==> config.mk <==
export PLATFORM = ihp-sg13g2
export DESIGN_NAME = cpu_ctrl_pipeline_flat
export DESIGN_NICKNAME = d
export VERILOG_FILES = /design/src/rtl/cpu_pkg.sv /design/src/rtl/cpu_ctrl_pipeline_if.sv /design/src/rtl/cpu_ctrl_pipeline_hazard_detect.sv /design/src/rtl/cpu_ctrl_pipeline.sv /design/src/flat_wrapper.sv
export SDC_FILE = /design/constraint.sdc
export NUM_CORES = 1
export LEC_CHECK = 0
export ABC_AREA = 0
export BUFFER_PORTS_ARGS = -buffer_cell sg13g2_buf_2
export CAP_MARGIN = 10
export CELL_PAD_IN_SITES_DETAIL_PLACEMENT = 1
export CELL_PAD_IN_SITES_GLOBAL_PLACEMENT = 1
export CORE_MARGIN = 30
export CORE_UTILIZATION = 46
export DETAILED_ROUTE_END_ITERATION = 8
export GPL_ROUTABILITY_DRIVEN = 0
export HOLD_SLACK_MARGIN = 0.1
export PLACE_DENSITY_LB_ADDON = 0.1
export SLEW_MARGIN = 5
export SYNTH_ARGS = -nofsm -noshare
export SYNTH_HDL_FRONTEND = slang
export SYNTH_SLANG_ARGS = --single-unit
==> constraint.sdc <==
create_clock -name i_clk -period 2.4 [get_ports i_clk]
set_clock_uncertainty 0.1 [all_clocks]
set_input_delay 0.48 -clock i_clk [delete_from_list [all_inputs] [get_ports i_clk]]
set_output_delay 0.48 -clock i_clk [all_outputs]
set_load 0.005 [all_outputs]
==> src/rtl/cpu_pkg.sv <==
// Shared types for the control pipeline: decoded control bundle, stage register and select encodings.
// The CTRL_PIPE_FORWARDING_EN macro, read by the pipeline files, selects the forwarding build.
package cpu_pkg;

  localparam int RA_W = 5;

  typedef struct packed {
    logic       alu_src_sel;
    logic [3:0] alu_op;
    logic       reg_file_wr_en;
    logic [1:0] wb_result_sel;
    logic       mem_wr_en;
    logic       branch;
    logic       jump;
  } ctrl_t;

  localparam logic [1:0] WB_ALU  = 2'b00;
  localparam logic [1:0] WB_LOAD = 2'b01;

  localparam logic [1:0] FWD_RF  = 2'b00;
  localparam logic [1:0] FWD_WB  = 2'b01;
  localparam logic [1:0] FWD_MEM = 2'b10;

  typedef struct packed {
    logic             valid;
    ctrl_t            ctrl;
    logic [RA_W-1:0]  rd;
  } stage_t;

  // Producer-to-consumer dependency; x0 is never a real destination.
  function automatic logic raw_match(input logic use_rs, input logic [RA_W-1:0] rs,
                                     input logic prod_wr, input logic [RA_W-1:0] prod_rd);
    return use_rs && prod_wr && (prod_rd != '0) && (rs == prod_rd);
  endfunction

endpackage

==> src/rtl/cpu_ctrl_pipeline_if.sv <==
// Bundle between the data path (master) and the control pipeline (slave).
// Build option CTRL_PIPE_FORWARDING_EN does not change this interface.
interface cpu_ctrl_pipeline_if #(
    parameter int REG_ADDR_WIDTH = 5,
    parameter int CNT_WIDTH      = 32
) ();
    import cpu_pkg::*;

    // Flow control: the ID inputs are consumed on a rising edge only while o_stall_id is low or
    // o_flush_id is high; while o_stall_id is high the data path must hold PC and IF/ID unchanged.
    logic                      i_id_valid;
    ctrl_t                     i_id_ctrl;
    logic [REG_ADDR_WIDTH-1:0] i_id_rs1;
    logic [REG_ADDR_WIDTH-1:0] i_id_rs2;
    logic [REG_ADDR_WIDTH-1:0] i_id_rd;
    logic                      i_id_uses_rs1;
    logic                      i_id_uses_rs2;
    logic                      i_ex_pc_src_sel;

    ctrl_t                     o_ex_ctrl;
    ctrl_t                     o_mem_ctrl;
    ctrl_t                     o_wb_ctrl;
    logic [REG_ADDR_WIDTH-1:0] o_ex_rd;
    logic [REG_ADDR_WIDTH-1:0] o_mem_rd;
    logic [REG_ADDR_WIDTH-1:0] o_wb_rd;
    logic                      o_stall_if;
    logic                      o_stall_id;
    logic                      o_flush_id;
    logic [1:0]                o_fwd_a_sel;
    logic [1:0]                o_fwd_b_sel;
    logic [CNT_WIDTH-1:0]      o_stall_count;

    modport master (
        output i_id_valid, i_id_ctrl, i_id_rs1, i_id_rs2, i_id_rd,
               i_id_uses_rs1, i_id_uses_rs2, i_ex_pc_src_sel,
        input  o_ex_ctrl, o_mem_ctrl, o_wb_ctrl, o_ex_rd, o_mem_rd, o_wb_rd,
               o_stall_if, o_stall_id, o_flush_id, o_fwd_a_sel, o_fwd_b_sel, o_stall_count
    );

    modport slave (
        input  i_id_valid, i_id_ctrl, i_id_rs1, i_id_rs2, i_id_rd,
               i_id_uses_rs1, i_id_uses_rs2, i_ex_pc_src_sel,
        output o_ex_ctrl, o_mem_ctrl, o_wb_ctrl, o_ex_rd, o_mem_rd, o_wb_rd,
               o_stall_if, o_stall_id, o_flush_id, o_fwd_a_sel, o_fwd_b_sel, o_stall_count
    );

endinterface

==> src/rtl/cpu_ctrl_pipeline_hazard_detect.sv <==
// Combinational RAW, stall, flush and forwarding-select logic for the control pipeline.
// CTRL_PIPE_FORWARDING_EN: forward from MEM/WB and stall only on load-use; otherwise stall on any RAW.
module hazard_detect
    import cpu_pkg::*;
(
    input  logic            id_valid,
    input  logic [RA_W-1:0] id_rs1,
    input  logic [RA_W-1:0] id_rs2,
    input  logic            id_uses_rs1,
    input  logic            id_uses_rs2,
    input  logic            ex_valid,
    input  logic            ex_pc_src_sel,
    input  logic            ex_wr,
    input  logic [RA_W-1:0] ex_rd,
    input  logic            mem_wr,
    input  logic [RA_W-1:0] mem_rd,
    input  logic            wb_wr,
    input  logic [RA_W-1:0] wb_rd,
`ifdef CTRL_PIPE_FORWARDING_EN
    input  logic            ex_load,
    input  logic            mem_load,
    input  logic [RA_W-1:0] ex_rs1,
    input  logic [RA_W-1:0] ex_rs2,
    input  logic            ex_uses_rs1,
    input  logic            ex_uses_rs2,
`endif
    output logic            stall,
    output logic            flush,
    output logic [1:0]      fwd_a_sel,
    output logic [1:0]      fwd_b_sel
);

    logic id_raw_ex;
    logic hazard;

    assign flush     = ex_pc_src_sel && ex_valid;
    assign id_raw_ex = id_valid && (raw_match(id_uses_rs1, id_rs1, ex_wr, ex_rd) ||
                                    raw_match(id_uses_rs2, id_rs2, ex_wr, ex_rd));

`ifdef CTRL_PIPE_FORWARDING_EN
    assign hazard = id_raw_ex && ex_load;

    // A MEM-stage load has no data yet, so it is never a MEM forwarding source.
    always_comb begin
        fwd_a_sel = FWD_RF;
        fwd_b_sel = FWD_RF;
        if (raw_match(ex_uses_rs1, ex_rs1, mem_wr && !mem_load, mem_rd)) fwd_a_sel = FWD_MEM;
        else if (raw_match(ex_uses_rs1, ex_rs1, wb_wr, wb_rd))           fwd_a_sel = FWD_WB;
        if (raw_match(ex_uses_rs2, ex_rs2, mem_wr && !mem_load, mem_rd)) fwd_b_sel = FWD_MEM;
        else if (raw_match(ex_uses_rs2, ex_rs2, wb_wr, wb_rd))           fwd_b_sel = FWD_WB;
    end
`else
    logic id_raw_mem;
    logic id_raw_wb;

    assign id_raw_mem = id_valid && (raw_match(id_uses_rs1, id_rs1, mem_wr, mem_rd) ||
                                     raw_match(id_uses_rs2, id_rs2, mem_wr, mem_rd));
    assign id_raw_wb  = id_valid && (raw_match(id_uses_rs1, id_rs1, wb_wr, wb_rd) ||
                                     raw_match(id_uses_rs2, id_rs2, wb_wr, wb_rd));
    assign hazard     = id_raw_ex || id_raw_mem || id_raw_wb;
    assign fwd_a_sel  = FWD_RF;
    assign fwd_b_sel  = FWD_RF;
`endif

    // The redirect wins: a stale instruction in ID must not hold the front end.
    assign stall = hazard && !flush;

endmodule

==> src/rtl/cpu_ctrl_pipeline.sv <==
// Control-signal pipeline (ID/EX, EX/MEM, MEM/WB) with hazard unit and saturating stall counter.
// CTRL_PIPE_FORWARDING_EN enables operand forwarding; undefined builds stall on every RAW.
module cpu_ctrl_pipeline #(
    parameter int REG_ADDR_WIDTH = 5,
    parameter int CNT_WIDTH      = 32
) (
    input  logic                i_clk,
    input  logic                i_reset,
    cpu_ctrl_pipeline_if.slave  bus
);
    import cpu_pkg::*;

    stage_t               ex_q, mem_q, wb_q, ex_d;
    logic [CNT_WIDTH-1:0] stall_cnt_q;
    logic                 stall, flush, take_id;

    assign take_id = !stall && !flush && bus.i_id_valid;

    always_comb begin
        ex_d = '0;
        if (take_id) ex_d = '{valid: 1'b1, ctrl: bus.i_id_ctrl, rd: RA_W'(bus.i_id_rd)};
    end

    always_ff @(posedge i_clk) begin
        if (i_reset) begin
            ex_q        <= '0;
            mem_q       <= '0;
            wb_q        <= '0;
            stall_cnt_q <= '0;
        end else begin
            ex_q  <= ex_d;
            mem_q <= ex_q;
            wb_q  <= mem_q;
            if (stall && (stall_cnt_q != '1)) stall_cnt_q <= stall_cnt_q + CNT_WIDTH'(1);
        end
    end

`ifdef CTRL_PIPE_FORWARDING_EN
    // Operand addresses ride along in ID/EX so forwarding can compare against MEM and WB.
    logic [RA_W-1:0] ex_rs1_q, ex_rs2_q;
    logic            ex_uses_rs1_q, ex_uses_rs2_q;

    always_ff @(posedge i_clk) begin
        if (i_reset || !take_id) begin
            ex_rs1_q      <= '0;
            ex_rs2_q      <= '0;
            ex_uses_rs1_q <= 1'b0;
            ex_uses_rs2_q <= 1'b0;
        end else begin
            ex_rs1_q      <= RA_W'(bus.i_id_rs1);
            ex_rs2_q      <= RA_W'(bus.i_id_rs2);
            ex_uses_rs1_q <= bus.i_id_uses_rs1;
            ex_uses_rs2_q <= bus.i_id_uses_rs2;
        end
    end
`endif

    hazard_detect u_hazard_detect (
        .id_valid      (bus.i_id_valid),
        .id_rs1        (RA_W'(bus.i_id_rs1)),
        .id_rs2        (RA_W'(bus.i_id_rs2)),
        .id_uses_rs1   (bus.i_id_uses_rs1),
        .id_uses_rs2   (bus.i_id_uses_rs2),
        .ex_valid      (ex_q.valid),
        .ex_pc_src_sel (bus.i_ex_pc_src_sel),
        .ex_wr         (ex_q.valid && ex_q.ctrl.reg_file_wr_en),
        .ex_rd         (ex_q.rd),
        .mem_wr        (mem_q.valid && mem_q.ctrl.reg_file_wr_en),
        .mem_rd        (mem_q.rd),
        .wb_wr         (wb_q.valid && wb_q.ctrl.reg_file_wr_en),
        .wb_rd         (wb_q.rd),
`ifdef CTRL_PIPE_FORWARDING_EN
        .ex_load       (ex_q.ctrl.wb_result_sel == WB_LOAD),
        .mem_load      (mem_q.ctrl.wb_result_sel == WB_LOAD),
        .ex_rs1        (ex_rs1_q),
        .ex_rs2        (ex_rs2_q),
        .ex_uses_rs1   (ex_uses_rs1_q),
        .ex_uses_rs2   (ex_uses_rs2_q),
`endif
        .stall         (stall),
        .flush         (flush),
        .fwd_a_sel     (bus.o_fwd_a_sel),
        .fwd_b_sel     (bus.o_fwd_b_sel)
    );

    assign bus.o_ex_ctrl     = ex_q.valid  ? ex_q.ctrl  : '0;
    assign bus.o_mem_ctrl    = mem_q.valid ? mem_q.ctrl : '0;
    assign bus.o_wb_ctrl     = wb_q.valid  ? wb_q.ctrl  : '0;
    assign bus.o_ex_rd       = ex_q.valid  ? REG_ADDR_WIDTH'(ex_q.rd)  : '0;
    assign bus.o_mem_rd      = mem_q.valid ? REG_ADDR_WIDTH'(mem_q.rd) : '0;
    assign bus.o_wb_rd       = wb_q.valid  ? REG_ADDR_WIDTH'(wb_q.rd)  : '0;
    assign bus.o_stall_if    = stall;
    assign bus.o_stall_id    = stall;
    assign bus.o_flush_id    = flush;
    assign bus.o_stall_count = stall_cnt_q;

endmodule

==> src/flat_wrapper.sv <==
// flat-port wrapper written by rule: the top's interface ports become plain ports
module cpu_ctrl_pipeline_flat import cpu_pkg::*;
#(
    parameter int REG_ADDR_WIDTH = 5,
    parameter int CNT_WIDTH      = 32
)
  (i_clk, i_reset, bus_i_id_valid, bus_i_id_ctrl, bus_i_id_rs1, bus_i_id_rs2, bus_i_id_rd, bus_i_id_uses_rs1, bus_i_id_uses_rs2, bus_i_ex_pc_src_sel, bus_o_ex_ctrl, bus_o_mem_ctrl, bus_o_wb_ctrl, bus_o_ex_rd, bus_o_mem_rd, bus_o_wb_rd, bus_o_stall_if, bus_o_stall_id, bus_o_flush_id, bus_o_fwd_a_sel, bus_o_fwd_b_sel, bus_o_stall_count);
  cpu_ctrl_pipeline_if #(.REG_ADDR_WIDTH(REG_ADDR_WIDTH), .CNT_WIDTH(CNT_WIDTH)) bus_i ();
  input  logic i_clk;
  input  logic i_reset;
  input wire logic [$bits(bus_i.i_id_valid)-1:0] bus_i_id_valid;
  input wire logic [$bits(bus_i.i_id_ctrl)-1:0] bus_i_id_ctrl;
  input wire logic [$bits(bus_i.i_id_rs1)-1:0] bus_i_id_rs1;
  input wire logic [$bits(bus_i.i_id_rs2)-1:0] bus_i_id_rs2;
  input wire logic [$bits(bus_i.i_id_rd)-1:0] bus_i_id_rd;
  input wire logic [$bits(bus_i.i_id_uses_rs1)-1:0] bus_i_id_uses_rs1;
  input wire logic [$bits(bus_i.i_id_uses_rs2)-1:0] bus_i_id_uses_rs2;
  input wire logic [$bits(bus_i.i_ex_pc_src_sel)-1:0] bus_i_ex_pc_src_sel;
  output wire logic [$bits(bus_i.o_ex_ctrl)-1:0] bus_o_ex_ctrl;
  output wire logic [$bits(bus_i.o_mem_ctrl)-1:0] bus_o_mem_ctrl;
  output wire logic [$bits(bus_i.o_wb_ctrl)-1:0] bus_o_wb_ctrl;
  output wire logic [$bits(bus_i.o_ex_rd)-1:0] bus_o_ex_rd;
  output wire logic [$bits(bus_i.o_mem_rd)-1:0] bus_o_mem_rd;
  output wire logic [$bits(bus_i.o_wb_rd)-1:0] bus_o_wb_rd;
  output wire logic [$bits(bus_i.o_stall_if)-1:0] bus_o_stall_if;
  output wire logic [$bits(bus_i.o_stall_id)-1:0] bus_o_stall_id;
  output wire logic [$bits(bus_i.o_flush_id)-1:0] bus_o_flush_id;
  output wire logic [$bits(bus_i.o_fwd_a_sel)-1:0] bus_o_fwd_a_sel;
  output wire logic [$bits(bus_i.o_fwd_b_sel)-1:0] bus_o_fwd_b_sel;
  output wire logic [$bits(bus_i.o_stall_count)-1:0] bus_o_stall_count;
  assign bus_i.i_id_valid = bus_i_id_valid;
  assign bus_i.i_id_ctrl = bus_i_id_ctrl;
  assign bus_i.i_id_rs1 = bus_i_id_rs1;
  assign bus_i.i_id_rs2 = bus_i_id_rs2;
  assign bus_i.i_id_rd = bus_i_id_rd;
  assign bus_i.i_id_uses_rs1 = bus_i_id_uses_rs1;
  assign bus_i.i_id_uses_rs2 = bus_i_id_uses_rs2;
  assign bus_i.i_ex_pc_src_sel = bus_i_ex_pc_src_sel;
  assign bus_o_ex_ctrl = bus_i.o_ex_ctrl;
  assign bus_o_mem_ctrl = bus_i.o_mem_ctrl;
  assign bus_o_wb_ctrl = bus_i.o_wb_ctrl;
  assign bus_o_ex_rd = bus_i.o_ex_rd;
  assign bus_o_mem_rd = bus_i.o_mem_rd;
  assign bus_o_wb_rd = bus_i.o_wb_rd;
  assign bus_o_stall_if = bus_i.o_stall_if;
  assign bus_o_stall_id = bus_i.o_stall_id;
  assign bus_o_flush_id = bus_i.o_flush_id;
  assign bus_o_fwd_a_sel = bus_i.o_fwd_a_sel;
  assign bus_o_fwd_b_sel = bus_i.o_fwd_b_sel;
  assign bus_o_stall_count = bus_i.o_stall_count;
  cpu_ctrl_pipeline #(.REG_ADDR_WIDTH(REG_ADDR_WIDTH), .CNT_WIDTH(CNT_WIDTH)) u_core (.i_clk(i_clk), .i_reset(i_reset), .bus(bus_i));
endmodule
==> ihp-sg13g2_excerpts/config.mk <==
# From ihp-sg13g2/config.mk (excerpt)
# The design's config.mk overrides what is set with ?=.
export DONT_USE_CELLS += \
sg13g2_lgcp_1 \
sg13g2_sighold \
sg13g2_slgcp_1 \
sg13g2_dfrbp_2
export CORE_MARGIN ?= 17.5
export PLACE_DENSITY ?= 0.65
export MIN_ROUTING_LAYER    ?= Metal2
export MAX_ROUTING_LAYER    ?= Metal5
==> ihp-sg13g2_excerpts/tech.lef <==
# From ihp-sg13g2/lef/sg13g2_tech.lef (excerpt)
LAYER Metal2
  TYPE ROUTING ;
  DIRECTION VERTICAL ;
  PITCH 0.48 ;
  WIDTH 0.20 ;
END Metal2
LAYER Metal3
  TYPE ROUTING ;
  DIRECTION HORIZONTAL ;
  PITCH 0.42 ;
  WIDTH 0.20 ;
END Metal3
LAYER Metal4
  TYPE ROUTING ;
  DIRECTION VERTICAL ;
  PITCH 0.48 ;
  WIDTH 0.20 ;
END Metal4
LAYER Metal5
  TYPE ROUTING ;
  DIRECTION HORIZONTAL ;
  PITCH 0.42 ;
  WIDTH 0.20 ;
END Metal5
# From ihp-sg13g2/lef/sg13g2_stdcell.lef (excerpt)
SITE CoreSite
  CLASS CORE ;
  SIZE 0.48 BY 3.78 ;
END CoreSite
==> ihp-sg13g2_excerpts/setRC.tcl <==
# From ihp-sg13g2/setRC.tcl (excerpt)
# kohm/um and pF/um, for estimates until the routed wires are extracted.
set_layer_rc -layer Metal2 -resistance 2.53519E-03 -capacitance 1.69121E-04
set_layer_rc -layer Metal3 -resistance 1.54329E-03 -capacitance 1.82832E-04
set_layer_rc -layer Metal4 -resistance 6.31424E-04 -capacitance 1.66454E-04
set_layer_rc -layer Metal5 -resistance 6.84051E-04 -capacitance 8.57431E-05
set_wire_rc -signal -resistance 2.07259E-03 -capacitance 1.73072E-04
set_wire_rc -clock -resistance 2.48603E-03 -capacitance 1.44812E-04
==> ihp-sg13g2_excerpts/cells.lib <==
/* Parts of the Liberty data used for synthesis and timing (excerpt, values as in the source). It
   holds, for a selection of cell families, the type with the most total area after synthesis of the
   first run. It also covers part of the worst setup path after synthesis of the first run. Delay
   tables are given for some arcs of that path. Other cells, attributes and tables are omitted. */
/* ihp-sg13g2/lib/sg13g2_stdcell_typ_1p20V_25C.lib */
library (sg13g2_stdcell_typ_1p20V_25C) {
  delay_model : table_lookup;
  capacitive_load_unit (1,pf);
  leakage_power_unit : "1pW";
  time_unit : "1ns";
  voltage_unit : "1V";
  input_threshold_pct_fall : 50;
  input_threshold_pct_rise : 50;
  nom_temperature : 25;
  nom_voltage : 1.2;
  output_threshold_pct_fall : 50;
  output_threshold_pct_rise : 50;
  slew_lower_threshold_pct_fall : 20;
  slew_lower_threshold_pct_rise : 20;
  slew_upper_threshold_pct_fall : 80;
  slew_upper_threshold_pct_rise : 80;
  operating_conditions (sg13g2_stdcell_typ_1p20V_25C) {
    process : 1;
    temperature : 25;
    voltage : 1.2;
  }
  lu_table_template (TIMING_DELAY_7x7ds1) {
    variable_1 : input_net_transition;
    variable_2 : total_output_net_capacitance;
  }
  cell (sg13g2_and2_1) {
    area : 9.072;
    cell_leakage_power : 137.61;
    pin (X) {
      direction : "output";
      function : "(A*B)";
    }
    pin (A) {
      direction : "input";
      capacitance : 0.00254256;
      rise_capacitance : 0.00254437;
      fall_capacitance : 0.00254074;
    }
    pin (B) {
      direction : "input";
      capacitance : 0.00253612;
      rise_capacitance : 0.0025895;
      fall_capacitance : 0.00248274;
    }
  }
  cell (sg13g2_dfrbpq_1) {
    area : 48.9888;
    cell_leakage_power : 510.516;
    pin (Q) {
      direction : "output";
      function : "IQ";
    }
    pin (CLK) {
      direction : "input";
      capacitance : 0.00276968;
      rise_capacitance : 0.00296935;
      fall_capacitance : 0.00253673;
    }
    pin (D) {
      direction : "input";
      capacitance : 0.00141962;
      rise_capacitance : 0.00140953;
      fall_capacitance : 0.00142972;
    }
    pin (RESET_B) {
      direction : "input";
      capacitance : 0.00508666;
      rise_capacitance : 0.00509659;
      fall_capacitance : 0.00507838;
    }
    ff (IQ,IQN) {
      clear : "RESET_B'";
      clocked_on : "CLK";
      next_state : "D";
    }
  }
  cell (sg13g2_nor2b_1) {
    area : 9.072;
    cell_leakage_power : 130.258;
    pin (Y) {
      direction : "output";
      function : "!(A+!B_N)";
    }
    pin (A) {
      direction : "input";
      capacitance : 0.00292348;
      rise_capacitance : 0.00299738;
      fall_capacitance : 0.00284958;
    }
    pin (B_N) {
      direction : "input";
      capacitance : 0.00226593;
      rise_capacitance : 0.00229613;
      fall_capacitance : 0.00223574;
    }
  }
  cell (sg13g2_nor4_1) {
    area : 10.8864;
    pin (Y) {
      direction : "output";
      function : "!(A+B+C+D)";
      timing () {
        related_pin : "A";
        timing_sense : negative_unate;
        timing_type : combinational;
        cell_rise (TIMING_DELAY_7x7ds1) {
          index_1 ("0.0186, 0.0966, 0.174, 0.3294, 0.6408, 1.263, 2.5074");
          index_2 ("0.001, 0.0234, 0.039, 0.0648, 0.108, 0.18, 0.3");
          values ( \
            "0.11587, 0.382602, 0.56597, 0.868755, 1.37557, 2.22015, 3.62772", \
            "0.141161, 0.408673, 0.592505, 0.895954, 1.40331, 2.24826, 3.6561", \
            "0.158012, 0.427982, 0.612178, 0.915749, 1.42368, 2.26837, 3.67606", \
            "0.18102, 0.462158, 0.646941, 0.950795, 1.46273, 2.30383, 3.71338", \
            "0.208862, 0.519243, 0.710474, 1.01744, 1.52613, 2.37165, 3.78028", \
            "0.236476, 0.607658, 0.814623, 1.13724, 1.65633, 2.50466, 3.91235", \
            "0.267911, 0.735866, 0.97832, 1.33281, 1.88841, 2.76148, 4.1777" \
          );
        }
      }
    }
    pin (A) {
      direction : "input";
      capacitance : 0.00298675;
      rise_capacitance : 0.0029524;
      fall_capacitance : 0.00302109;
    }
    pin (B) {
      direction : "input";
      capacitance : 0.003003;
      rise_capacitance : 0.00299387;
      fall_capacitance : 0.00301212;
    }
    pin (C) {
      direction : "input";
      capacitance : 0.00297233;
      rise_capacitance : 0.00298617;
      fall_capacitance : 0.00295848;
    }
    pin (D) {
      direction : "input";
      capacitance : 0.00283259;
      rise_capacitance : 0.00292446;
      fall_capacitance : 0.00274073;
    }
  }
  cell (sg13g2_or3_1) {
    area : 12.7008;
    pin (X) {
      direction : "output";
      function : "(A+B+C)";
      timing () {
        related_pin : "C";
        timing_sense : positive_unate;
        timing_type : combinational;
        cell_rise (TIMING_DELAY_7x7ds1) {
          index_1 ("0.0186, 0.0966, 0.174, 0.3294, 0.6408, 1.263, 2.5074");
          index_2 ("0.001, 0.0234, 0.039, 0.0648, 0.108, 0.18, 0.3");
          values ( \
            "0.0563994, 0.122522, 0.165827, 0.23746, 0.356866, 0.555543, 0.886858", \
            "0.0926472, 0.159668, 0.203109, 0.274635, 0.393988, 0.593737, 0.924488", \
            "0.11542, 0.183625, 0.2273, 0.298759, 0.418055, 0.617061, 0.948263", \
            "0.147481, 0.219189, 0.262248, 0.333426, 0.452762, 0.651883, 0.982768", \
            "0.191863, 0.271665, 0.314704, 0.385793, 0.504485, 0.702911, 1.03452", \
            "0.24877, 0.34367, 0.387653, 0.458886, 0.576995, 0.775897, 1.10679", \
            "0.318569, 0.438842, 0.487525, 0.560107, 0.680719, 0.877619, 1.20917" \
          );
        }
      }
    }
    pin (A) {
      direction : "input";
      capacitance : 0.00259423;
      rise_capacitance : 0.00260481;
      fall_capacitance : 0.00258366;
    }
    pin (B) {
      direction : "input";
      capacitance : 0.00252763;
      rise_capacitance : 0.00256438;
      fall_capacitance : 0.00249088;
    }
    pin (C) {
      direction : "input";
      capacitance : 0.00240308;
      rise_capacitance : 0.00249939;
      fall_capacitance : 0.00230678;
    }
  }
  cell (sg13g2_xor2_1) {
    area : 14.5152;
    cell_leakage_power : 184.817;
    pin (X) {
      direction : "output";
      function : "(A^B)";
    }
    pin (A) {
      direction : "input";
      capacitance : 0.00574527;
      rise_capacitance : 0.00581365;
      fall_capacitance : 0.00567688;
    }
    pin (B) {
      direction : "input";
      capacitance : 0.00513561;
      rise_capacitance : 0.00521677;
      fall_capacitance : 0.00505445;
    }
  }
}
; ---- After elaboration in Yosys (flattened, before gate mapping)
; Index checks and enable logic that the tools add are counted.
[word_totals]
out_inout_bits = 87
register_bits = 83
input_bits = 32
[op_classes]
mux = 7
reduce_logical = 40
eq_ne = 7
addsub = 1
n_bitwise = 1
[ops]
columns = operator, n
row1 = $mux W11, 3
row2 = $add A32 B1 Y32 const B, 1
row3 = $ne A32 B32 Y1 const B, 1
row4 = $eq A5 B5 Y1, 6
row5 = $logic_and A1 B1 Y1, 29
row6 = $mux W17, 1
row7 = $mux W5, 3
row8 = $reduce_bool A5 Y1, 3
row9 = $logic_or A1 B1 Y1, 5
row10 = $logic_not A1 Y1, 2
row11 = $reduce_or A2 Y1, 1
row12 = $not A1 Y1, 1

; ---- Depth between registers and ports, before layout
; Gate-level depths: netlist of the first run.
[logic_depth]
word_depth = 14
ltp_mapped = 11

; ---- By module
; Synthesis of the first run repeated with hierarchy kept, for this count alone.
[hier_totals]
hier_cells = 417
area_unflattened_um2 = 7444.5
[modules_own_cells]
columns = mod, seq_area_each_um2, cells_per_inst, instances, area_each_um2
row1 = cpu_ctrl_pipeline, 4066.1, 355, 1, 6684.2
row2 = hazard_detect, 0.0, 62, 1, 760.2

; ---- Worst setup path before layout of the first run
; Ideal clock, no wire load.
[synth_timing]
path_type = input to output
start = in bus_i_id_rs1[3]
end = out bus_o_stall_if
cell_stages = 8
path_slack_ps = 555
t_arrival_ps = 1265
cell_sequence = xor2_1 nor4_1 nand3_1 a21oi_1 or3_1 buf_1 and2_1 buf_1
[synth_via]
elab_chain_len = 7
[synth_lines]
columns = item, line_no
row1 = start: declaration, flat_wrapper.sv:13  ; input wire logic [$bits(bus_i.i_id_rs1)-1:0] bus_i_id_rs1;
row2 = $eq A5 B5 Y1, cpu_pkg.sv:33  ; return use_rs && prod_wr && (prod_rd != '0) && (rs == prod_rd);
row3 = $logic_and A1 B1 Y1, cpu_pkg.sv:33
row4 = $logic_or A1 B1 Y1 (on tied branches), "cpu_ctrl_pipeline_hazard_detect.sv:37, cpu_ctrl_pipeline_hazard_detect.sv:56"
row5 = $logic_and A1 B1 Y1 (on tied branches), "cpu_ctrl_pipeline_hazard_detect.sv:37, cpu_ctrl_pipeline_hazard_detect.sv:56"
row6 = $logic_or A1 B1 Y1, cpu_ctrl_pipeline_hazard_detect.sv:60  ; assign hazard = id_raw_ex || id_raw_mem || id_raw_wb;
row7 = $logic_or A1 B1 Y1 *, cpu_ctrl_pipeline_hazard_detect.sv:60
row8 = $logic_and A1 B1 Y1 *, cpu_ctrl_pipeline_hazard_detect.sv:66  ; assign stall = hazard && !flush;
row9 = end: declaration, flat_wrapper.sv:25  ; output wire logic [$bits(bus_i.o_stall_if)-1:0] bus_o_stall_if;
; Mark *: on every way between the ends. The rest lies on a longest branch, timed or not.

; ---- Worst setup path after layout of the first run
[layout_timing]
start = reg u_core.mem_q[0] (netlist name)
end = out bus_o_stall_id
[layout_via]
elab_chain_len = 8
[layout_lines]
columns = item, line_no
row1 = start: declaration, cpu_ctrl_pipeline.sv:13  ; stage_t ex_q, mem_q, wb_q, ex_d;
row2 = start signal: assignment, cpu_ctrl_pipeline.sv:32  ; mem_q <= ex_q;
row3 = $reduce_bool A5 Y1, cpu_pkg.sv:33
row4 = $logic_and A1 B1 Y1 (2 in a row), cpu_pkg.sv:33
row5 = $logic_or A1 B1 Y1 *, cpu_ctrl_pipeline_hazard_detect.sv:56  ; assign id_raw_mem = id_valid && (raw_match(id_uses_rs1, id_rs1, mem_wr, mem_rd) ||
row6 = $logic_and A1 B1 Y1 *, cpu_ctrl_pipeline_hazard_detect.sv:56
row7 = $logic_or A1 B1 Y1 * (2 in a row), cpu_ctrl_pipeline_hazard_detect.sv:60
row8 = $logic_and A1 B1 Y1 *, cpu_ctrl_pipeline_hazard_detect.sv:66
row9 = end: declaration, flat_wrapper.sv:26  ; output wire logic [$bits(bus_i.o_stall_id)-1:0] bus_o_stall_id;
; Marked as above.

; ---- Cells and area after synthesis of the first run, for the excerpt's cell types
[synth_cell_usage]
columns = cell_type, n, area_um2
row1 = dfrbpq_1, 83, 4066.1
row2 = and2_1, 72, 653.2
row3 = nor2b_1, 52, 471.7
row4 = xor2_1, 24, 348.4
row5 = nor4_1, 14, 152.4
row6 = or3_1, 11, 139.7
row7 = types not in the excerpt (25), 196, 1970.3
row8 = total, 452, 7801.8

; ---- Cell delays on the worst setup path before layout of the first run
; Ideal clock, no wire load.
[synth_path_start]
path_type = input to output
input_arrival_ns = 0.4800
[synth_arcs]
columns = cell_type, arc, edge_in_out, in_slew_ns, load_cap_pF, arc_delay_ns, out_arrival_ns
row1 = xor2_1, B -> X, fall -> fall, 0.0000, 0.0030, 0.0790, 0.5590
row2 = nor4_1, A -> Y, fall -> rise, 0.0452, 0.0031, 0.1497, 0.7087
row3 = nand3_1, B -> Y, rise -> fall, 0.1172, 0.0030, 0.0971, 0.8058
row4 = a21oi_1, A2 -> Y, fall -> rise, 0.0611, 0.0056, 0.0976, 0.9033
row5 = or3_1, C -> X, rise -> rise, 0.0762, 0.0023, 0.0870, 0.9904
row6 = buf_1, A -> X, rise -> rise, 0.0231, 0.0146, 0.0915, 1.0819
row7 = and2_1, B -> X, rise -> rise, 0.0689, 0.0073, 0.1103, 1.1922
row8 = buf_1, A -> X, rise -> rise, 0.0441, 0.0050, 0.0723, 1.2645
[synth_capture]
t_arrival_ns = 1.2645
t_required_ns = 1.8200
path_slack_ns = 0.5555

==> results of run 1 <==
cells in the final DEF (no fill, tap or decap), drive strengths merged:
cell type	n
nand3b	1
xnor2	6
nor2b	52
nor4	14
nor2	30
o21ai	17
and4	4
a22oi	3
or2	4
mux2	18
nand3	11
nand2b	2
and2	72
nand2	5
or4	8
xor2	24
inv	23
nor3	10
tiehi	83
a21oi	10
buf	165
a221oi	1
tielo	4
or3	11
nand4	17
dfrbpq	83
Yosys cell counts (all sizes together):
library cell and count:
dfrbpq 83, nor2 30, and4 4, tielo 1
a21oi 10, and2 72, or4 8, nand2 5
nor3 10, mux2 18, a22oi 3, nand2b 2
buf 37, tiehi 1, nand4 17, nand3b 1
nor4 14, nand3 11, xnor2 6, or3 11
inv 10, o21ai 17, a221oi 1, or2 4
nor2b 52, xor2 24
how the worst max path moves through the flow:
| stage | to | from |
|---|---|---|
| 5_1_grt | bus_o_stall_id | u_core.mem_q[0] |
| 6_report | bus_o_stall_id | u_core.mem_q[0] |
| 4_1_cts | bus_o_stall_id | u_core.mem_q[0] |
| 3_3_place_gp | u_core.bus.o_stall_count[24] | bus_i_id_rs1[3] |
| 3_5_place_dp | u_core.bus.o_stall_count[24] | bus_i_id_rs1[4] |
| 2_1_floorplan | bus_o_stall_if | bus_i_id_rs1[3] |
sequential cells by signal, summed over array words and instances, names as in the netlist:
signal and count:
u_core.wb_q 17, u_core.ex_q 17, u_core.mem_q 17, u_core.bus.o_stall_count 32
area by class of cell:
type	instances	area, um2	share of cell area, %
Clock buffer	17	392	3.97
Tie cell	87	631	6.40
Timing Repair Buffer	148	1290	13.1
Multi-Input combinational cell	320	3360	34.1
Clock inverter	13	70.8	0.717
Inverter	10	54.4	0.552
Sequential cell	83	4070	41.2
critical path, stage by stage (launching register included):
cell and delay [ps]:
dfrbpq_1 250, xor2_1 130, nor4_1 200, a22oi_1 130
nor2_1 80, or3_1 150, and2_1 120, buf_2 90
routing by layer:
| metal | wire length (um) | vias up |
|---|---|---|
| Metal4 | 274 | 0 |
| Metal2 | 10800 | 1552 |
| Metal1 | - | 1924 |
| Metal5 | 0 | - |
| Metal3 | 7360 | 49 |
report_power, final:
part	switching, mW	internal, mW
clock network	0.367	0.518
registers	0.0135	1.90
logic	0.0673	0.0543
total	0.448	2.47
kinds of logic after synthesis:
group                  count (synthesis)  share of synthesized area (%)
AND/OR/NAND/NOR                      241                           29.6
flip-flops                            83                           52.1
buffers and inverters                 47                           4.63
AO/OA/AOI/OAI                         31                           3.74
XOR/XNOR                              30                           5.58
multiplexers                          18                           4.19
other                                  2                          0.186
==> impl_metrics.toml, run 1 <==
[power_and_ir_drop]
pwr_density_cell_nw_per_um2 = 296
vdd_drop_max_mv = 4.81
p_leak_nw = 403
total_power_mw = 2.92

[critical_path]
path_class = "reg2out"
r2r_start = "u_core.bus.o_stall_count[8]"
cp-end-kind = "primary output"
r2r_setup_slack_ps = 500
ff2ff_path_depth = 7
startpoint_type = "flop"
worstPathArrival_ps = 1480
r2r-end = "u_core.bus.o_stall_count[10]"
worstPathMaxFanout = 5
cp.required_ps = 1820

[timing]
fanout_violations = 1
finalCriticalPeriod_ps = 2060
fin_ws_ps = 338
slew_headroom_pct = 89.5
finalSetupViolCount = 0
hold_violations = 0
maxSlewViolCount = 0
worstMarginPinSlew_ps = 263
timing.final.crit_share_pct = 85.9
fmax_mhz = 485
finalSetupTns_ps = 0
grt_setup_unrepaired = "no"
holdWs_ps = 169

[layout]
area_growth_syn_to_layout_pct = 26.4
fillers = 1147
nets = 699
utilization_pct = 59.2
stdcell_area_um2 = 9860
fin_cells = 678
insertedDiodeCount = 0
drive_gt1_share_pct = 20.1

[min_path]
min_to = "u_core.mem_q[14]"
hold_path_class = "reg2reg"
holdPathStages = 1
hold_start = "u_core.ex_q[14]"

[global_route]
antenna_found_initial = 0
groute.usage.overall_pct = 6.79
grt_use_metal3_pct = 9.88
first_global_vias = 3679
grt_busiest_layer = "Metal2"
gr-usage-metal4_pct = 0
metal2_usage_pct = 18.2
grt_overflow = 0
grt_max_degree = 17
grt_pass1_wl_um = 27300

[route]
vias = 3525
drc = 0
dr.pass1.iters = 4
drt-wirelength-per-cell_um = 27.2
ant_nets = 0
totalWireLength_um = 18500
via_per_inst = 5.20
dr.first_iter.drc_count = 131

[run_status]
failed_checks = "fanout limit"
status = "complete, but fails checks"

[synth]
synth_top_cell_area_share_pct = 52.1
ys_types = 31
syn_avg_cell_area_um2 = 17.3
yosys.area.top_type = "dfrbpq_1"
yosys_warnings = 1
ys_seq_area_share_pct = 52.1
synth_area_um2 = 7800
yosys-top-cells-area = "dfrbpq_1 (52%), and2_1 (8.4%), nor2b_1 (6.0%)"
ys_ff_latch = 83
syn_inst = 452

[floorplan]
pin_count = 119
row_count = 34
dieArea_um2 = 36200
die_width_um = 190
die_height_um = 190
taps = 0
core_um2 = 16700
start_util_pct = 46.8

[placed_design]
dp_hpwl_um = 15200
place_ws_ps = 331
placed_cells = 648
portBuffers = 114
place_area_um2 = 9400

[clock_tree]
cts.repair.resized = 0
postCtsSetupBuffers = 0
cts.clk_slew.worst_paths_ps = 30
cts_tree = "built"
h-tree-depth = 4
cts_sinks = 83
cts_hold_buf = 0
cts_buffers = 17
clk_path_buf_depth = 2
cts_root_buffer = "buf_4"
clk_latency_ps = 330

[flow_run]
maxCapViolCount = 0
(Power assumes the default switching activity.)
==> run 2: changes to the inputs <==
--- a/config.mk
+++ b/config.mk
@@ -14,6 +14,7 @@
 export CORE_UTILIZATION = 46
 export DETAILED_ROUTE_END_ITERATION = 8
 export GPL_ROUTABILITY_DRIVEN = 0
+export GPL_TIMING_DRIVEN = 0
 export HOLD_SLACK_MARGIN = 0.1
 export PLACE_DENSITY_LB_ADDON = 0.1
 export SLEW_MARGIN = 5
==> constraint.sdc (replaced) <==
create_clock -name i_clk -period 2.4 [get_ports i_clk]
set_clock_uncertainty 0.1 [all_clocks]
set_input_delay 0.36 -clock i_clk [delete_from_list [all_inputs] [get_ports i_clk]]
set_output_delay 0.36 -clock i_clk [all_outputs]
set_load 0.005 [all_outputs]
==> run 2 against run 1 <==
Compared with the run above:
- the run still ends with fanout limit unresolved
- final area is 4.8% higher
- clock-buffer cell count stayed put
- fmax is 4.8% lower
- sequential share of layout area is 1.9 points lower
- sequential power hardly changed
- non-clock buffer count is 41 higher
- setup slack worse by 100 ps
- core utilization is 2.8 points higher
- global-route usage is 1.2 points higher
- flip-flop and latch count stayed put
- register-to-register slack worse by 270 ps
- highest routed layer unchanged
==> impl_metrics.toml, run 2 (synthesis results as in run 1) <==
[layout]
multi_input_area_um2 = 3360
layout_common_cells = "buf_2 (121), dfrbpq_1 (83), tiehi (83)"
fin_cells = 719
drive_gt1_share_pct = 19.9
nets = 740
area_growth_syn_to_layout_pct = 32.5
insertedDiodeCount = 0
stdcell_area_um2 = 10300
seqCellArea_um2 = 4070
largest_register_ffs = 32
final_common_cell = "buf_2"
fillers = 1131

[critical_path]
critPathTopFamily = "buffers and inverters"
path_class = "reg2reg"
critPathBufInv = 6
slowest_delay_ps = 250
worst_path_most_repeated_cell = "buf_2"
slowest_stage = "dfrbpq_1"
ff2ff_path_depth = 12
cp-end-kind = "flop"
worstPathArrival_ps = 2280
cp.required_ps = 2520
startpoint_type = "flop"
worstPathMaxFanout = 8
cp_cell_sequence = "and4_1 > buf_2 > nand4_1 > buf_2 > buf_1 > or3_1 > buf_2 > nor2_2 > buf_8 > buf_1 > nor4_1 > mux2_1"
critical_path_depth = 12

[global_route]
first_global_vias = 4064
antenna_found_initial = 0
grt_overflow = 0
grt_max_degree = 17
grt_pass1_wl_um = 31700
groute.usage.overall_pct = 7.98

[timing]
grt_setup_unrepaired = "no"
finalSetupViolCount = 0
finalCriticalPeriod_ps = 2170
fanout_violations = 1
worstMarginPinSlew_ps = 317
slew_headroom_pct = 87.4
fmax_mhz = 462
finalSetupTns_ps = 0
hold_violations = 0
maxSlewViolCount = 0
timing.final.crit_share_pct = 90.2

[route]
wl_metal3_um = 8590
drt-wirelength-per-cell_um = 29.4
ant_nets = 0
dr.first_iter.drc_count = 205
dr.pass1.iters = 4
via_per_inst = 5.33
totalWireLength_um = 21200
wl_metal2_um = 12100
dr_wl_metal4_um = 455
drc = 0
vias = 3830

[floorplan]
start_util_pct = 46.8
die_width_um = 190
dieArea_um2 = 36200
taps = 0
core_um2 = 16700
die_height_um = 190
pin_count = 119
row_count = 34

[placed_design]
place_area_um2 = 9610
dp_hpwl_um = 16600
portBuffers = 113
placed_cells = 673

[clock_tree]
cts.repair.resized = 0
h-tree-depth = 4
cts_tree = "built"
cts_hold_buf = 16
cts_buffers = 17
postCtsSetupBuffers = 0
cts.clk_slew.worst_paths_ps = 40
clk_path_buf_depth = 2
cts_sinks = 83
cts_root_buffer = "buf_4"
clk_latency_ps = 330

[power_and_ir_drop]
pwr_density_cell_nw_per_um2 = 287
p_leak_nw = 379
vdd_drop_max_mv = 3.40

[min_path]
holdPathStages = 3
hold_path_class = "in2reg"

[run_status]
failed_checks = "fanout limit"
status = "complete, but fails checks"

[flow_run]
maxCapViolCount = 0
==> run 2: cell count changes in the layout (fill, tap and decap cells not counted), sizes merged <==
cell,delta
buf,+25
dlygate4sd3,+16
==> run 2: path summary, 6_finish.rpt <==
kind	startpoint	endpoint	slack (ps)
setup / recovery	u_core.bus.o_stall_count[0]	u_core.bus.o_stall_count[16]	230
hold / removal	i_reset	u_core.bus.o_stall_count[0]	170
setup reg to reg	u_core.bus.o_stall_count[0]	u_core.bus.o_stall_count[16]	230
hold reg to reg	u_core.ex_q[15]	u_core.mem_q[15]	170
==> run 2: worst min-delay path, delay by kind of cell <==
| family | cells | cell delay, ps |
|---|---|---|
| buffers and inverters | 1 | 60 |
| and+or+nand+nor | 2 | 140 |
==> run 2: where the power goes <==
group	internal (mW)	switching, mW
clock network	0.519	0.388
registers	1.90	0.0123
logic	0.0715	0.0802
total	2.49	0.480
==> run 2: metal layers <==
| layer | GRT usage, % | up-vias | share of wire, % |
|---|---|---|---|
| Metal4 | 0.0981 | 0 | 2.2 |
| Metal2 | 21.5 | 1734 | 57 |
| Metal3 | 11.4 | 77 | 41 |
| Metal5 | 0 | - | 0 |
| Metal1 | - | 2019 | - |
==> run 2: through the flow <==
stage / util (%) / power [mW] / setup WS (ps) / hold slack, ps
final: 62.0 / 2.97 / 234 / 166
after global routing: 62.0 / 3.07 / 121 / 142
after CTS: 62.0 / 2.98 / 224 / 154
after detailed placement: 57.7 / 2.06 / 269 / 161
after global placement: 56.7 / 2.05 / 455 / 158
after floorplan: - / 2.00 / 742 / 156
==> run 2: cell type report <==
class,count,area share (%)
clock inverter,13,0.685
multi-input combinational,320,32.5
timing repair buffer,152,14.1
clock buffer,17,3.79
tie,87,6.11
inverter,10,0.527
sequential,83,39.3
buffer,37,2.97
==> run 3: changes to the inputs <==
--- a/config.mk
+++ b/config.mk
@@ -10,13 +10,12 @@
 export CAP_MARGIN = 10
 export CELL_PAD_IN_SITES_DETAIL_PLACEMENT = 1
 export CELL_PAD_IN_SITES_GLOBAL_PLACEMENT = 1
-export CORE_MARGIN = 30
 export CORE_UTILIZATION = 46
 export DETAILED_ROUTE_END_ITERATION = 8
 export GPL_ROUTABILITY_DRIVEN = 0
 export GPL_TIMING_DRIVEN = 0
 export HOLD_SLACK_MARGIN = 0.1
-export PLACE_DENSITY_LB_ADDON = 0.1
+export PLACE_DENSITY_LB_ADDON = 0.2
 export SLEW_MARGIN = 5
 export SYNTH_ARGS = -nofsm -noshare
 export SYNTH_HDL_FRONTEND = slang
==> run 3 against run 2 <==
Compared with the run above:
- register-to-register slack improved by 20 ps
- die area fell by 25%
- fmax rose by 0.21%
- global-route usage rose by 1.7 points
- critical path depth fell by 3
- flip-flop and latch count did not move
- largest cell class unchanged
- final area rose by 0.11%
- cell count did not move
- the flow still finishes with violations (fanout limit)
- first-iteration DRC count fell by 2.9%
- clock-buffer cell count did not move
- critical path type is now reg2out
==> impl_metrics.toml, run 3 (synthesis results as in run 1) <==
[min_path]
holdPathStages = 1
hold_path_class = "reg2reg"
hold_start = "u_core.mem_q[5]"
min_to = "u_core.wb_q[5]"

[power_and_ir_drop]
swShare_pct = 15.9
pwr_density_cell_nw_per_um2 = 286
p_switching_mw = 0.471
p_clk_share_pct = 30.3
p_leak_nw = 372
total_power_mw = 2.96
vdd_drop_max_mv = 2.96
p_int_mw = 2.49
seq_power_share_pct = 64.6
comb_power_share_pct = 5.1

[layout]
layout_common_cells = "buf_2 (121), dfrbpq_1 (83), tiehi (83)"
drive_gt1_share_pct = 20.0
area_growth_syn_to_layout_pct = 32.6
largest_register_ffs = 32
stdcell_area_um2 = 10300
multi_input_area_um2 = 3370
final_common_cell = "buf_2"
fillers = 1146
insertedDiodeCount = 0
seqCellArea_um2 = 4070
nets = 740
fin_cells = 719
utilization_pct = 62.1

[critical_path]
worst_path_most_repeated_cell = "buf_1"
cp-startpoint = "u_core.ex_q[1]"
critPathTopFamily = "simple AND/OR/NAND/NOR gates"
slowest_stage = "dfrbpq_1"
startpoint_type = "flop"
worstPathMaxFanout = 5
path_class = "reg2out"
r2r-end = "u_core.bus.o_stall_count[9]"
critPathBufInv = 3
ff2ff_path_depth = 12
worstPathArrival_ps = 1700
r2r_start = "u_core.bus.o_stall_count[1]"
cp.required_ps = 1940
slowest_delay_ps = 270
r2r_setup_slack_ps = 250
cp-end-kind = "primary output"
cp_cell_sequence = "xor2_1 > nor4_2 > a22oi_1 > nor2_1 > or3_1 > buf_1 > and2_1 > buf_1 > buf_2"

[route]
drt-wirelength-per-cell_um = 26.3
via_per_inst = 5.23
dr.first_iter.drc_count = 199
dr.pass1.iters = 4
totalWireLength_um = 18900
ant_nets = 0
drc = 0
vias = 3760

[timing]
worstMarginPinSlew_ps = 307
finalCriticalPeriod_ps = 2160
maxSlewViolCount = 0
fmax_mhz = 463
timing.final.crit_share_pct = 90.0
fanout_violations = 1
slew_headroom_pct = 87.8
finalSetupViolCount = 0
hold_violations = 0
finalSetupTns_ps = 0
grt_setup_unrepaired = "no"

[global_route]
grt_pass1_wl_um = 29100
grt_max_degree = 17
groute.usage.overall_pct = 9.69
first_global_vias = 3990
antenna_found_initial = 0
grt_overflow = 0

[clock_tree]
cts_root_buffer = "buf_4"
cts_tree = "built"
clk_path_buf_depth = 2
cts_buffers = 17
clk_latency_ps = 330
h-tree-depth = 4
cts_sinks = 83
cts.clk_slew.worst_paths_ps = 30

[flow_run]
maxCapViolCount = 0

[placed_design]
placed_cells = 673
portBuffers = 113
dp_hpwl_um = 14700
place_area_um2 = 9610

[floorplan]
dieArea_um2 = 27300
pin_count = 119
die_height_um = 165
core_um2 = 16700
taps = 0
start_util_pct = 46.8
die_width_um = 165
row_count = 34

[run_status]
status = "complete, but fails checks"
failed_checks = "fanout limit"
run 3: changes by cell type in the layout (fill, tap and decap cells not counted):
cell / previous run / this run
nor4_2: 0 / 1
nor4_1: 14 / 13
run 3: timing repair:
item,in CTS,in global routing
resized for setup,0,1
endpoints found under the setup margin,0,1
hold buffers,16,0
setup buffers,0,0
endpoints found under the hold margin,16,0
run 3: how the worst max path moves through the flow:
stage / end / slack, ps / cells after the start
floorplan: u_core.bus.o_stall_count[11] / 740 / 9
global placement: u_core.bus.o_stall_count[1] / 450 / 10
detailed placement: u_core.bus.o_stall_count[15] / 250 / 11
CTS: bus_o_stall_if / 130 / 9
global route: u_core.bus.o_stall_count[9] / 90 / 12
finish: bus_o_stall_if / 240 / 9
run 3: per-stage QoR:
stage	setup WS, ps	hold slack [ps]
global route	90.8	183
global placement	446	157
CTS	131	172
detailed placement	249	162
finish	239	170
floorplan	742	156
run 3: power by group through the flow:
stage	Clock [mW]	Combinational [mW]	Sequential, mW
5_1_grt	0.975	0.170	1.91
2_1_floorplan	0	0.0766	1.93
6_report	0.897	0.152	1.91
4_1_cts	0.918	0.148	1.91
3_3_place_gp	0	0.117	1.93
3_5_place_dp	0	0.130	1.93
run 3: metal layers:
layer	wire, um	GRT usage [%]	up-vias
Metal5	0	0	-
Metal4	448	0.101	0
Metal3	7710	13.9	69
Metal2	10800	26.2	1678
Metal1	-	-	2013
run 3: area by class of cell:
cell class                      count  share of cell area, %
Buffer                             37                   2.96
Clock buffer                       17                   3.79
Clock inverter                     13                  0.684
Inverter                           10                  0.526
Multi-Input combinational cell    320                   32.6
Sequential cell                    83                   39.3
Tie cell                           87                   6.10
Timing Repair Buffer              152                   14.0
